### src/rtl/snn_if.sv
// Configuration and observation bundle of the single-synapse SNN demonstrator.
// The master drives pixel, weights, thresholds, leaks and refractory lengths.
// The slave returns the encoder, LFSR and neuron state.
interface snn_if #(
    parameter int WIDTH = 16
);
    logic [WIDTH-1:0] pixel_value;
    logic [WIDTH-1:0] weight1;
    logic [WIDTH-1:0] weight2;
    logic [WIDTH-1:0] threshold1;
    logic [WIDTH-1:0] threshold2;
    logic [WIDTH-1:0] leak_value1;
    logic [WIDTH-1:0] leak_value2;
    logic [7:0]       tref1;
    logic [7:0]       tref2;
    logic [WIDTH-1:0] memb_potential_out1;
    logic [WIDTH-1:0] memb_potential_out2;
    logic             spike_out1;
    logic             spike_out2;
    logic [7:0]       tr1;
    logic [7:0]       tr2;
    logic             spike_train;
    logic [WIDTH-1:0] random_number;

    modport master (
        output pixel_value, weight1, weight2, threshold1, threshold2,
               leak_value1, leak_value2, tref1, tref2,
        input  memb_potential_out1, memb_potential_out2, spike_out1, spike_out2,
               tr1, tr2, spike_train, random_number
    );

    modport slave (
        input  pixel_value, weight1, weight2, threshold1, threshold2,
               leak_value1, leak_value2, tref1, tref2,
        output memb_potential_out1, memb_potential_out2, spike_out1, spike_out2,
               tr1, tr2, spike_train, random_number
    );
endinterface

### src/rtl/snn_system.sv
// Rate encoder (LFSR compared against pixel) feeding two LIF neurons in series.
// Neuron 2 is driven by neuron 1's registered spike.
module snn_system #(
    parameter int             WIDTH     = 16,
    parameter logic [WIDTH-1:0] LFSR_SEED = 16'hACE1
) (
    input logic  clk,
    input logic  rst,
    snn_if.slave bus
);
    typedef struct packed {
        logic [WIDTH-1:0] pot;
        logic             spike;
        logic [7:0]       tr;
    } lif_t;

    logic [WIDTH-1:0] lfsr_q, lfsr_d;
    lif_t             n1_q, n1_d;
    lif_t             n2_q, n2_d;
    logic             spikeTrain;

    // Saturating leaky integrate; refractory cycles hold the potential at zero.
    function automatic lif_t lifNext(
        input lif_t             cur,
        input logic             spikeIn,
        input logic [WIDTH-1:0] weight,
        input logic [WIDTH-1:0] leak,
        input logic [WIDTH-1:0] thr,
        input logic [7:0]       tref
    );
        lif_t           nxt;
        logic [WIDTH:0] a;
        logic [WIDTH:0] b;
        logic [WIDTH-1:0] v;
        a = {1'b0, cur.pot} + (spikeIn ? {1'b0, weight} : '0);
        b = (a > {1'b0, leak}) ? a - {1'b0, leak} : '0;
        v = b[WIDTH] ? '1 : b[WIDTH-1:0];
        nxt.pot   = '0;
        nxt.spike = 1'b0;
        nxt.tr    = '0;
        if (cur.tr != 8'd0) begin
            nxt.tr = cur.tr - 8'd1;
        end else if (v >= thr) begin
            nxt.spike = 1'b1;
            nxt.tr    = tref;
        end else begin
            nxt.pot = v;
        end
        return nxt;
    endfunction

    assign spikeTrain = (lfsr_q <= bus.pixel_value);

    always_comb begin
        lfsr_d = {lfsr_q[WIDTH-2:0],
                  lfsr_q[WIDTH-1] ^ lfsr_q[WIDTH-3] ^ lfsr_q[WIDTH-4] ^ lfsr_q[WIDTH-6]};
        n1_d   = lifNext(n1_q, spikeTrain, bus.weight1, bus.leak_value1,
                         bus.threshold1, bus.tref1);
        n2_d   = lifNext(n2_q, n1_q.spike, bus.weight2, bus.leak_value2,
                         bus.threshold2, bus.tref2);
    end

    always_ff @(posedge clk) begin
        if (rst) begin
            lfsr_q <= LFSR_SEED;
            n1_q   <= '0;
            n2_q   <= '0;
        end else begin
            lfsr_q <= lfsr_d;
            n1_q   <= n1_d;
            n2_q   <= n2_d;
        end
    end

    assign bus.random_number       = lfsr_q;
    assign bus.spike_train         = spikeTrain;
    assign bus.memb_potential_out1 = n1_q.pot;
    assign bus.memb_potential_out2 = n2_q.pot;
    assign bus.spike_out1          = n1_q.spike;
    assign bus.spike_out2          = n2_q.spike;
    assign bus.tr1                 = n1_q.tr;
    assign bus.tr2                 = n2_q.tr;
endmodule

### src/flat_wrapper.sv
// flat-port wrapper written by rule: the top's interface ports become plain ports
module snn_system_flat 
#(
    parameter int             WIDTH     = 16,
    parameter logic [WIDTH-1:0] LFSR_SEED = 16'hACE1
)
  (clk, rst, bus_pixel_value, bus_weight1, bus_weight2, bus_threshold1, bus_threshold2, bus_leak_value1, bus_leak_value2, bus_tref1, bus_tref2, bus_memb_potential_out1, bus_memb_potential_out2, bus_spike_out1, bus_spike_out2, bus_tr1, bus_tr2, bus_spike_train, bus_random_number);
  snn_if #(.WIDTH(WIDTH)) bus_i ();
  input logic clk;
  input logic rst;
  input wire logic [$bits(bus_i.pixel_value)-1:0] bus_pixel_value;
  input wire logic [$bits(bus_i.weight1)-1:0] bus_weight1;
  input wire logic [$bits(bus_i.weight2)-1:0] bus_weight2;
  input wire logic [$bits(bus_i.threshold1)-1:0] bus_threshold1;
  input wire logic [$bits(bus_i.threshold2)-1:0] bus_threshold2;
  input wire logic [$bits(bus_i.leak_value1)-1:0] bus_leak_value1;
  input wire logic [$bits(bus_i.leak_value2)-1:0] bus_leak_value2;
  input wire logic [$bits(bus_i.tref1)-1:0] bus_tref1;
  input wire logic [$bits(bus_i.tref2)-1:0] bus_tref2;
  output wire logic [$bits(bus_i.memb_potential_out1)-1:0] bus_memb_potential_out1;
  output wire logic [$bits(bus_i.memb_potential_out2)-1:0] bus_memb_potential_out2;
  output wire logic [$bits(bus_i.spike_out1)-1:0] bus_spike_out1;
  output wire logic [$bits(bus_i.spike_out2)-1:0] bus_spike_out2;
  output wire logic [$bits(bus_i.tr1)-1:0] bus_tr1;
  output wire logic [$bits(bus_i.tr2)-1:0] bus_tr2;
  output wire logic [$bits(bus_i.spike_train)-1:0] bus_spike_train;
  output wire logic [$bits(bus_i.random_number)-1:0] bus_random_number;
  assign bus_i.pixel_value = bus_pixel_value;
  assign bus_i.weight1 = bus_weight1;
  assign bus_i.weight2 = bus_weight2;
  assign bus_i.threshold1 = bus_threshold1;
  assign bus_i.threshold2 = bus_threshold2;
  assign bus_i.leak_value1 = bus_leak_value1;
  assign bus_i.leak_value2 = bus_leak_value2;
  assign bus_i.tref1 = bus_tref1;
  assign bus_i.tref2 = bus_tref2;
  assign bus_memb_potential_out1 = bus_i.memb_potential_out1;
  assign bus_memb_potential_out2 = bus_i.memb_potential_out2;
  assign bus_spike_out1 = bus_i.spike_out1;
  assign bus_spike_out2 = bus_i.spike_out2;
  assign bus_tr1 = bus_i.tr1;
  assign bus_tr2 = bus_i.tr2;
  assign bus_spike_train = bus_i.spike_train;
  assign bus_random_number = bus_i.random_number;
  snn_system #(.WIDTH(WIDTH), .LFSR_SEED(LFSR_SEED)) u_core (.clk(clk), .rst(rst), .bus(bus_i));
endmodule
### config.mk
export PLATFORM = ihp-sg13g2
export DESIGN_NAME = snn_system_flat
export DESIGN_NICKNAME = d
export VERILOG_FILES = /design/src/rtl/snn_if.sv /design/src/rtl/snn_system.sv /design/src/flat_wrapper.sv
export SDC_FILE = /design/constraint.sdc
export NUM_CORES = 1
export LEC_CHECK = 0
export BUFFER_PORTS_ARGS = -buffer_cell sg13g2_buf_4
export CORE_ASPECT_RATIO = 0.6
export CORE_UTILIZATION = 50
export CTS_BUF_LIST = sg13g2_buf_8
export DETAILED_ROUTE_END_ITERATION = 10
export PLACE_DENSITY = 0.72
export SLEW_MARGIN = 20
export SYNTH_ARGS = -nofsm -noshare
export SYNTH_HDL_FRONTEND = slang
export SYNTH_SLANG_ARGS = --single-unit
### constraint.sdc
create_clock -name clk -period 11.2 [get_ports clk]
set_clock_uncertainty 0.05 [all_clocks]
set_input_delay 0.56 -clock clk [delete_from_list [all_inputs] [get_ports clk]]
set_output_delay 0.56 -clock clk [all_outputs]
set_load 0.02 [all_outputs]
# Word-level counts from Yosys, hierarchy flattened
# Cells that the tools add are included.
dict set report word_totals {
  reg_bits 66
  latchBits 0
  ram_bits 0
  mem_bits_ro 0
  in_bits 130
  out_inout_bits 67
  word_cells 37
  memories 0
}
dict set report classes {
  addsub 6
  n_mul 0
  div_mod_pow 0
  order_cmp 5
  n_eq_ne 0
  shift 0
  n_mux 10
  bitwise_logic 3
  reduce_logical 6
}
# cell count
set op_table {}
lappend op_table {{2-to-1 mux 16 bit} 4}
lappend op_table {{adder 16 x 17 -> 17 bit} 2}
lappend op_table {{> comparator 17 x 16 -> 1 bit} 2}
lappend op_table {{2-to-1 mux 17 bit} 2}
lappend op_table {{subtractor 17 x 16 -> 17 bit} 2}
lappend op_table {{>= comparator 16 bit} 2}
lappend op_table {{2-to-1 mux 9 bit} 2}
lappend op_table {{less-or-equal comparator 16 bit} 1}
lappend op_table {{2-to-1 mux 8 bit} 2}
lappend op_table {{nonzero test 8 bit} 2}
lappend op_table {{subtractor 8 x 1 -> 8 bit, second input constant} 2}
lappend op_table {{OR reduction 3 bit} 2}
lappend op_table {{OR reduction 2 bit} 2}
lappend op_table {{bitwise XOR 1 bit} 3}

# Depth between registers and ports, before layout
# Gate-level depths: netlist of run 1.
dict set report logic_depth {
  ltp_word 9
  mapped_depth 30
  ltp_nobuf 22
}

# Worst setup path before layout of run 1
# No wires, ideal clock.
dict set report synth_timing {
  kind {in2reg}
  startpoint {in bus_pixel_value[11]}
  endpoint {reg u_core.n1_q (netlist bit u_core.bus.tr1[6])}
  setup_ps 127
  t_arrival_ps 3739
  required_ps 11023
  slack_ps 7284
  stages 27
  path_buffers 5
  path_cell_list {xor2_1 nor4_1 nand4_1 buf_4 nand2b_2 a21o_1 buf_4 nand2_2 buf_8 inv_4 a21oi_2 and2_1 buf_4 xor2_1 or4_1 nor4_2 o21ai_1 nor4_2 a221oi_1 and2_1 or4_1 a221oi_1 nand4_1 a21oi_1 nor2_2 buf_4 o21ai_1}
}
dict set report synth_via {
  elab_chain_len 9
  elab_cells_between_ends 10
  classes_between {add/sub (2); order compare (3); mux (5)}
}
# item line_no
set synth_rtl {}
lappend synth_rtl {{start, declared} flat_wrapper.sv:11} ;# input wire logic [$bits(bus_i.pixel_value)-1:0] bus_pixel_value;
lappend synth_rtl {{less-or-equal comparator 16 bit *} snn_system.sv:52} ;# assign spikeTrain = (lfsr_q <= bus.pixel_value);
lappend synth_rtl {{via bus_spike_train} flat_wrapper.sv:26} ;# output wire logic [$bits(bus_i.spike_train)-1:0] bus_spike_train;
lappend synth_rtl {{2-to-1 mux 16 bit *} snn_system.sv:35} ;# a = {1'b0, cur.pot} + (spikeIn ? {1'b0, weight} : '0);
lappend synth_rtl {{adder 16 x 17 -> 17 bit *} snn_system.sv:35}
lappend synth_rtl {{subtractor 17 x 16 -> 17 bit or > comparator 17 x 16 -> 1 bit (tied branches)} snn_system.sv:36} ;# b = (a > {1'b0, leak}) ? a - {1'b0, leak} : '0;
lappend synth_rtl {{2-to-1 mux 17 bit *} snn_system.sv:36}
lappend synth_rtl {{2-to-1 mux 16 bit *} snn_system.sv:37} ;# v = b[WIDTH] ? '1 : b[WIDTH-1:0];
lappend synth_rtl {{>= comparator 16 bit *} snn_system.sv:43} ;# end else if (v >= thr) begin
lappend synth_rtl {{2-to-1 mux 9 bit *} snn_system.sv:43}
lappend synth_rtl {{2-to-1 mux 8 bit *} snn_system.sv:41} ;# if (cur.tr != 8'd0) begin
lappend synth_rtl {{end signal, assigned} snn_system.sv:70} ;# n1_q <= n1_d;
lappend synth_rtl {{end, declared} snn_system.sv:18} ;# lif_t n1_q, n1_d;
# The timed path passes the listed nets; every way through them passes the cells marked *.
# A chain may end at the register's enable or synchronous reset.

# Worst setup path in the final report of run 1
dict set report layout_timing {
  startpoint {in bus_pixel_value[15]}
  endpoint {reg u_core.n1_q (netlist bit u_core.bus.tr1[7])}
}
dict set report layout_via {
  elab_chain_len 9
  elab_cells_between_ends 10
  classes_between {add/sub (2); order compare (3); mux (5)}
}
# item line_no
set layout_rtl {}
lappend layout_rtl {{less-or-equal comparator 16 bit *} snn_system.sv:52}
lappend layout_rtl {{2-to-1 mux 16 bit *} snn_system.sv:35}
lappend layout_rtl {{adder 16 x 17 -> 17 bit *} snn_system.sv:35}
lappend layout_rtl {{subtractor 17 x 16 -> 17 bit or > comparator 17 x 16 -> 1 bit (tied branches)} snn_system.sv:36}
lappend layout_rtl {{2-to-1 mux 17 bit *} snn_system.sv:36}
lappend layout_rtl {{2-to-1 mux 16 bit *} snn_system.sv:37}
lappend layout_rtl {{>= comparator 16 bit *} snn_system.sv:43}
lappend layout_rtl {{2-to-1 mux 9 bit *} snn_system.sv:43}
lappend layout_rtl {{2-to-1 mux 8 bit *} snn_system.sv:41}
# Every way passes the cells marked *; elsewhere a longest branch is shown, timed or not.

==> run summary, run 1 <==
Routed vias/inst -> 6.307
Postcts setup bufs -> 0
Clock share of power -> 20.9%
LEAKAGE -> 858.8 nW
Share of cells above drive strength 1 -> 13.98%
CTS root buf -> buf_8
Max Cap Viol -> 0
Initial DRC Count -> 592
Crit path DAT -> 5150 ps
Num rows -> 36
Post-synthesis sequential area ratio -> 19.61%
Post-Syn Instances -> 1417
I/O Buffers -> 196
Cell variety after synth -> 37
# diodes -> 0
Total CTS buffers -> 17
Sw frac -> 34.70%
Die area -> 47330 um^2
Total power -> 0.9511 mW
Slew headroom -> 78.29%
Final HPWL DP -> 38.29 mm
Slew of the pin with the lowest slew margin -> 544.4 ps
Crit Path Max Fanout -> 8
# setup viols final -> 0
Syn_area_per_cell -> 11.64 um^2
Final Hold Viols -> 0
DR vias -> 10420
Hold_ws -> 249.4 ps
Hold/Removal Path Class -> reg2reg
GRT Total Usage -> 12.12%
CTS Buffer Depth -> 2
Final ANT Viol Nets -> 0
Max-fanout violation count -> 1
Clock slew at reported path FFs -> 30 ps
Routed wire length -> 44.92 mm
RSZ-0062 raised after global routing -> no
Die H -> 175.7 um
Drc violations -> 0
Fmax -> 196.4 MHz
Critical path type -> in2reg
P per Cell Area -> 48.23 nW/um^2
Top layer in use -> Metal5
Ports -> 197
WL per Instance -> 27.19 um
Core ar. -> 31810 um^2
Gate power share -> 40.8%
Failing checks -> max-fanout violations
Die X-Extent -> 269.4 um
Peak per-stage delay on the critical path -> 360 ps
Buf+Inv Stages, Crit Path -> 6
Top delay family on crit path -> simple AND/OR/NAND/NOR gates
Worst-Skew Late Latency -> 230 ps
N_taps -> 0
# hold bufs at CTS -> 0
Sw power -> 0.3300 mW
Period utilisation layout -> 45.47%
PostCTS Resize Cnt -> 0
Main flop type after synthesis -> dfrbpq_1
Crit. End Element -> flop
Internal power -> 0.6203 mW
WL Metal4 -> 1.304 mm
Initial antenna violation count -> 0
Routability cong. -> 0.5296
Slowest-stage cell, CP -> nand4_1
Drt first pass iters -> 5
Nets -> 1770
TritonCTS clock tree -> built
Worst EP required -> 11250 ps
Dpl ws -> 5967 ps
Largest net degree at the start of global routing -> 17
Starting density of the core -> 51.83%
Outcome -> finished, violations left
Metal2 WL -> 19.98 mm
Layout overhead on the synthesized area -> 19.62%
Syn Std Cell Area -> 16490 um^2
Slew Viols, Final -> 0
Yosys warns -> 1
First-pass GRT wire length -> 67.55 mm
Startpoint Class -> input port
Metal3 wire length -> 23.50 mm
Worst VDD drop -> 682.8 uV
Flop pwr share -> 38.3%
H-tree Lvls -> 4
Vias in the first global route -> 10360
Synth Register Bits -> 66
Total gr overflow -> 0
Setup tns final -> 0 ps
Period minus WS final -> 5093 ps
Final Worst Setup Slack -> 6107 ps
Clock sink count -> 66
Critical Path Most Common Cell -> buf_1
per-layer routing:
| metal | up-vias | GRT usage [%] |
|---|---|---|
| Metal2 | 4818 | 25.06 |
| Metal1 | 5334 | - |
| Metal5 | - | 0.1016 |
| Metal4 | 8 | 0 |
| Metal3 | 259 | 23.34 |
power by group through the flow:
| stage | Clock [mW] | Sequential (mW) | Combinational [mW] |
|---|---|---|---|
| floorplan | 0 | 0.369 | 0.256 |
| global placement | 0 | 0.367 | 0.375 |
| detailed placement | 0 | 0.367 | 0.380 |
| CTS | 0.203 | 0.364 | 0.382 |
| global route | 0.214 | 0.366 | 0.423 |
| finish | 0.199 | 0.364 | 0.388 |
registers in the layout, summed over array words and instances, names as in the netlist:
name,cells
u_core.bus.memb_potential_out1,16
u_core.bus.memb_potential_out2,16
u_core.bus.random_number,16
u_core.bus.spike_out1,1
u_core.bus.spike_out2,1
u_core.bus.tr1,8
u_core.bus.tr2,8
worst paths after layout:
kind / from / to / slack [ps] / cells after the start
min: u_core.bus.random_number[2] / u_core.bus.random_number[3] / 250 / 1
min reg2reg: u_core.bus.random_number[2] / u_core.bus.random_number[3] / 250 / 1
max: bus_pixel_value[15] / u_core.bus.tr1[7] / 6110 / 27
max reg2reg: u_core.bus.random_number[15] / u_core.bus.tr1[7] / 6260 / 26
layout make-up:
class / count / area [um^2]
Clock inverter: 14 / 76.20
Inverter: 89 / 489.9
Tie cell: 66 / 479.0
Timing Repair Buffer: 250 / 3237
Multi-Input combinational cell: 1150 / 11810
Clock buffer: 17 / 401.0
Sequential cell: 66 / 3233
Fill cell: 1792 / 12090
cell usage after synthesis (5+ instances only):
cell	number	area (um^2)
o21ai_1	128	1161
nor2_1	126	914.5
nand2_1	119	863.7
a21oi_1	111	1007
inv_1	88	479.0
xnor2_1	84	1219
buf_1	78	566.1
dfrbpq_1	66	3233
nor2b_1	53	480.8
and2_1	52	471.7
nand3_1	48	435.5
nand2b_1	44	399.2
xor2_1	44	638.7
a221oi_1	43	624.2
a21o_1	41	520.7
nor3_1	41	372.0
nor4_1	29	315.7
or2_1	28	254.0
a22oi_1	27	292.9
and3_1	23	292.1
and4_1	22	319.3
nand4_1	21	228.6
buf_2	19	172.4
nand3b_1	16	203.2
buf_4	13	188.7
mux2_1	13	235.9
or4_1	13	188.7
or3_1	7	88.91
nor4_2	5	108.9
cell usage in the layout, fill, tap and decap left out, types with 3 or more instances in the layout:
cell type  netlist  final
nand3b_1        16     16
buf_1           78     54
a21o_1          41     41
tiehi            1     66
or3_1            7      7
dfrbpq_1        66     66
xnor2_1         84     84
nor4_1          29     29
a21oi_2          4      4
nand2_1        119    119
nor3_1          41     41
nor3_2           3      3
nor4_2           5      5
xor2_1          44     44
buf_8            1     17
a22oi_1         27     27
a21oi_1        111    111
or2_1           28     28
nor2_1         126    126
buf_4           13    196
nand3_1         48     48
inv_1           88    102
a221oi_1        43     43
or4_1           13     13
and4_1          22     22
mux2_1          13     13
nand2b_1        44     44
and3_1          23     23
nor2b_1         53     53
and2_1          52     52
nand4_1         21     21
o21ai_1        128    128
worst reg2reg max path: cells and delay by family (launching register included):
family                    cells  stage delay, ps
DFF                           1             230
muxes                         1             130
and+or+nand+nor               8            1750
buffers and inverters         5             850
AOI/OAI and AO/OA             9            1310
xor gates and xnor gates      3             470
kinds of logic after synthesis:
family          count (synthesis)  synth area share (%)
simple gates                  655                 36.68
compound gates                354                 22.22
buf+inv                       200                 8.738
xor+xnor                      128                 11.27
flops                          66                 19.61
mux                            13                 1.431
other cells                     1               0.04402
metrics by stage:
step | area (um^2) | utilization (%) | std cells
floorplan | 16960 | - | 1482
global placement | 19250 | 60.50 | 1621
detailed placement | 19250 | 60.50 | 1621
CTS | 19720 | 62.00 | 1652
global route | 19720 | 62.00 | 1652
finish | 19720 | 62.00 | 1652
(Power assumes the default switching activity.)
==> run 2: changes to the inputs <==
- ABC_AREA: not set -> 1
- PLACE_DENSITY: 0.72 -> 0.79
- clock period: 11.2 -> 4.3 ns (I/O delays scaled with it)
==> run 2 against run 1 <==
Against the previous run: the run ends with max-fanout violations, negative setup slack unresolved; critical path depth rose by 22; register-to-register slack got worse by 6300 ps; non-clock buffer count grew 60; cell count down 17%; clock power rose to 2.5 times the previous value; wire length shrank 36%; setup slack lost 6100 ps; sequential power grew to 2.7 times the previous value; worst hold slack lost 140 ps; power increased by 150%; critical endpoint is now u_core.bus.memb_potential_out1[6].
==> run summary, run 2 <==
Drc violations -> 0
First-pass GRT wire length -> 42.42 mm
Main flop type after synthesis -> dfrbpq_1
Initial DRC Count -> 333
Number of fill cells in the layout -> 1134
Metal3 wire length -> 13.99 mm
H-tree Lvls -> 4
Final ANT Viol Nets -> 0
Drt first pass iters -> 5
Num rows -> 30
LEAKAGE -> 485.4 nW
Setup tns final -> -135.3 ps
Slew of the pin with the lowest slew margin -> 309.6 ps
Slew Viols, Final -> 0
Top post-synthesis cells by area -> dfrbpq_1, nand2_1, nor2_1
Slowest-stage cell, CP -> dfrbpq_2
Multiplexer share of the synthesized area -> 0%
Layout overhead on the synthesized area -> 41.42%
Routed wire length -> 28.84 mm
Nets -> 1494
N_taps -> 0
Ports -> 197
Yosys warns -> 1
Final Worst Setup Slack -> -27.65 ps
Period utilisation layout -> 100.6%
I/O Buffers -> 196
Routability cong. -> 0.5654
Post-synthesis compound-gate area fraction -> 11.42%
Slew headroom -> 87.65%
Worst-Skew Late Latency -> 230 ps
Total power -> 2.373 mW
Routed vias/inst -> 5.155
Final Hold Viols -> 0
WL Metal4 -> 777 um
# hold bufs at CTS -> 0
Largest net degree at the start of global routing -> 17
Critical path type -> reg2reg
Clock slew at reported path FFs -> 30 ps
Layout Cell Area excl Fill -> 15940 um^2
# diodes -> 0
Share of cells above drive strength 1 -> 25.51%
Fmax -> 231.1 MHz
WL per Instance -> 20.96 um
Dpl ws -> -132.8 ps
RSZ-0062 raised after global routing -> yes
Post-synthesis sequential area ratio -> 28.68%
XOR/XNOR share of the synthesized area -> 7.982%
# setup viols final -> 9
Initial antenna violation count -> 0
Worst VDD drop -> 2264 uV
Reg area -> 3248 um^2
Cell variety after synth -> 32
Starting density of the core -> 51.40%
Die area -> 34630 um^2
Hold_ws -> 108.3 ps
DR vias -> 7093
Placed Instance Area -> 14600 um^2
Startpoint Class -> flop
Worst EP required -> 4350 ps
Syn_area_per_cell -> 11.25 um^2
P per Cell Area -> 148.8 nW/um^2
Flop-to-flop setup slack -> -30 ps
Period minus WS final -> 4328 ps
Crit Path Max Fanout -> 8
Synth cell count leaders -> nand2_1, inv_1, nor2_1
Max Cap Viol -> 0
Simple-Gate Fraction of Synth Area -> 41.34%
Area of the multi-input gates -> 7096 um^2
Outcome -> finished, violations left
Post-Syn Instances -> 1002
Total gr overflow -> 0
Vias in the first global route -> 7185
Die X-Extent -> 228.9 um
Failing checks -> max-fanout violations, negative setup slack
Commonest cells after routing, fill and taps aside -> buf_4, nand2_1, inv_1
Max-fanout violation count -> 1
Die H -> 151.3 um
Crit. End Element -> flop
Most common cell after layout, fill and taps aside -> buf_4
Cell with the most instances after synthesis -> nand2_1
Synth Register Bits -> 66
Critical Path Most Common Cell -> nand2_2
TritonCTS clock tree -> built
Peak per-stage delay on the critical path -> 200 ps
Total CTS buffers -> 17
Syn Std Cell Area -> 11270 um^2
Clock sink count -> 66
Final HPWL DP -> 23.83 mm
CTS Buffer Depth -> 2
Crit path DAT -> 4380 ps
Core ar. -> 21940 um^2
Hold/Removal Path Class -> in2reg
GRT Total Usage -> 10.33%
CTS root buf -> buf_8
Cell taking the most area after synthesis -> dfrbpq_1
Top cell type's share of synthesized area -> 28.68%
Metal2 WL -> 14.04 mm
Largest family of logic cells by synthesized area -> simple AND/OR/NAND/NOR gates
run 2: layout make-up:
class	instances	area share (%)
flip-flops and latches	66	20.37
repair buffers	310	23.98
clock inverters	14	0.4779
tie cells	66	3.004
clock buffers	17	2.515
inverters	143	5.155
multi-input cells	760	44.50
run 2: power by group:
part	total (mW)	switching (mW)	internal (mW)
sequential	0.969	0.0393	0.930
clock	0.498	0.201	0.297
combinational	0.905	0.502	0.403
run 2: metal layers:
metal   part of all wire, %  track usage, %  vias to the layer above
Metal4                  2.7               0                        4
Metal5                 0.10               0                        -
Metal3                   49           19.60                      137
Metal2                   49           21.78                     3105
Metal1                    -               -                     3847
run 2: final timing paths:
kind                                 from                                end  cells after the start
max          u_core.bus.random_number[14]  u_core.bus.memb_potential_out1[6]                     49
min                                   rst                  u_core.bus.tr1[5]                      2
max reg2reg  u_core.bus.random_number[14]  u_core.bus.memb_potential_out1[6]                     49
min reg2reg   u_core.bus.random_number[0]        u_core.bus.random_number[1]                      2
run 2: critical path, delay by kind of cell, from the launching register on:
| family | cells | cell delay, ps |
|---|---|---|
| AND/OR/NAND/NOR | 39 | 3000 |
| buffers and inverters | 8 | 690 |
| AO/OA/AOI/OAI | 2 | 280 |
| flip-flops | 1 | 200 |
run 2: cell families after synthesis:
logic type	Yosys count
xor+xnor	62
flops	66
buf+inv	175
other cells	1
compound gates	133
simple gates	565
run 2: metrics by stage:
stage	std cells	utilization (%)
after global routing	1376	72.69
final	1376	72.69
after floorplan	1067	-
after global placement	1277	66.55
after CTS	1311	68.85
after detailed placement	1277	66.55
run 2: what timing repair did:
action	in CTS	in global routing
gates resized for setup	2	90
setup endpoints to repair	19	50
setup buffers	3	65
pin swaps	0	56
==> run 3: changes to the inputs <==
- CORE_UTILIZATION: 50 -> 43
- PLACE_DENSITY: 0.79 -> 0.69
==> run 3 against run 2 <==
Against the previous run: the run ends with max-fanout violations unresolved; via count grew 0.37%; first-iteration DRC count down 21%; setup slack better by 33 ps; final area rose by 1.7%; register-to-register slack improved by 30 ps; fmax increased by 0.78%; sequential cell count stayed put; worst hold slack better by 5.9 ps; sequential power about the same; die area up 13%; critical endpoint is now u_core.bus.tr1[6]; largest power group is now combinational cells; highest routed layer unchanged.
==> run summary, run 3 (synthesis results as in run 2) <==
Non-filler cells, final -> 1382
Slew Viols, Final -> 0
Final Hold Viols -> 0
Crit Path Max Fanout -> 8
TritonCTS clock tree -> built
Total CTS buffers -> 17
Total gr overflow -> 0
Starting density of the core -> 44.74%
Placed Cells -> 1271
Sw frac -> 31.22%
# diodes -> 0
Buf+Inv Stages, Crit Path -> 5
Num rows -> 32
Period minus WS final -> 4294 ps
Clock slew at reported path FFs -> 30 ps
Failing checks -> max-fanout violations
Fmax -> 232.9 MHz
Routed wire length -> 29.28 mm
Gate power share -> 39.9%
RSZ-0062 raised after global routing -> yes
Max-fanout violation count -> 1
Final HPWL DP -> 24.17 mm
Worst-Skew Late Latency -> 230 ps
GRT Total Usage -> 9.395%
Max Cap Viol -> 0
Clock sink count -> 66
Die H -> 160.4 um
Drt first pass iters -> 5
Core ar. -> 25200 um^2
LEAKAGE -> 667.6 nW
Final Worst Setup Slack -> 5.848 ps
Critical Path Most Common Cell -> nand2_2
Final ANT Viol Nets -> 0
Flop pwr share -> 39.6%
Total power -> 2.443 mW
CTS Buffer Depth -> 2
# setup viols final -> 0
Peak per-stage delay on the critical path -> 200 ps
Slew headroom -> 87.01%
First-pass GRT wire length -> 43.16 mm
Slew of the pin with the lowest slew margin -> 325.6 ps
Outcome -> finished, violations left
Internal power -> 1.680 mW
Number of fill cells in the layout -> 1421
Vias in the first global route -> 7225
Startpoint Class -> flop
WL per Instance -> 21.18 um
Clock share of power -> 20.6%
H-tree Lvls -> 4
Period utilisation layout -> 99.86%
Die X-Extent -> 244.0 um
# hold bufs at CTS -> 0
Crit path DAT -> 4350 ps
Nets -> 1500
Routed vias/inst -> 5.151
Slowest-stage cell, CP -> dfrbpq_2
Sw power -> 0.7628 mW
Most common cell after layout, fill and taps aside -> buf_4
Ports -> 197
Initial DRC Count -> 263
Dpl ws -> -130.9 ps
Commonest cells after routing, fill and taps aside -> buf_4, nand2_1, inv_1
Initial antenna violation count -> 0
P per Cell Area -> 150.7 nW/um^2
Top delay family on crit path -> simple AND/OR/NAND/NOR gates
DR vias -> 7119
Critical path type -> reg2reg
Layout overhead on the synthesized area -> 43.79%
Share of cells above drive strength 1 -> 27.21%
CTS root buf -> buf_8
Worst EP required -> 4350 ps
Routability cong. -> 0.5448
Drc violations -> 0
Largest net degree at the start of global routing -> 17
I/O Buffers -> 196
Crit. End Element -> flop
N_taps -> 0
Worst VDD drop -> 3362 uV
Hold/Removal Path Class -> in2reg
Die area -> 39150 um^2
Hold_ws -> 114.3 ps
-- run 3: changes by cell type in the layout (fill, tap and decap cells not counted), sizes merged --
| cell | previous run | this run |
|---|---|---|
| buf | 327 | 333 |
-- run 3: metrics by stage --
step	instance area (um^2)	TNS, ps	utilization (%)
after CTS	15080	0	59.86
final	16210	0	64.34
after global placement	14550	-392.0	57.75
after floorplan	11750	0	-
after detailed placement	14550	-2415	57.75
after global routing	16210	-13770	64.34
-- run 3: what timing repair did --
| action | in CTS | in global routing |
|---|---|---|
| endpoints found under the setup margin | 30 | 50 |
| setup buffers | 4 | 79 |
| hold endpoints to repair | 0 | 0 |
| pin swaps | 3 | 62 |
| resized for setup | 5 | 114 |
-- run 3: final cells by class --
class / count / area [um^2] / area share (%)
repair buffers: 316 / 4013 / 24.76
flip-flops and latches: 66 / 3246 / 20.02
multi-input cells: 760 / 7180 / 44.29
tie cells: 66 / 479.0 / 2.955
clock inverters: 14 / 76.20 / 0.4701
clock buffers: 17 / 401.0 / 2.473
inverters: 143 / 816.5 / 5.036
-- run 3: metal layers --
| metal | track usage, % | vias up | wire length, um | share of wire [%] |
|---|---|---|---|---|
| Metal1 | - | 3851 | - | - |
| Metal2 | 19.90 | 3178 | 14580 | 50 |
| Metal3 | 17.66 | 88 | 14140 | 48 |
| Metal4 | 0.1214 | 2 | 546 | 1.9 |
| Metal5 | 0 | - | 10 | 0.034 |
-- run 3: path summary, 6_finish.rpt --
kind	start	endpoint	slack, ps	cells past startpoint
max	u_core.bus.random_number[13]	u_core.bus.tr1[6]	6	46
max reg2reg	u_core.bus.random_number[13]	u_core.bus.tr1[6]	6	46
min reg2reg	u_core.bus.random_number[0]	u_core.bus.random_number[1]	250	2
min	bus_tref1[7]	u_core.bus.tr1[7]	110	3
-- run 3: worst reg2reg max path: cells and delay by family (launching register included) --
kind            cells  stage delay [ps]
flops               1              200
buf+inv             5              470
compound gates      3              370
simple gates       38             3060
-- run 3: power groups by stage --
| stage | Clock, mW | Sequential [mW] | Combinational (mW) |
|---|---|---|---|
| 6_report | 0.503 | 0.967 | 0.974 |
| 5_1_grt | 0.542 | 0.974 | 1.07 |
| 4_1_cts | 0.515 | 0.966 | 0.834 |
| 3_5_place_dp | 0 | 0.974 | 0.825 |
| 3_3_place_gp | 0 | 0.972 | 0.822 |
| 2_1_floorplan | 0 | 0.999 | 0.508 |
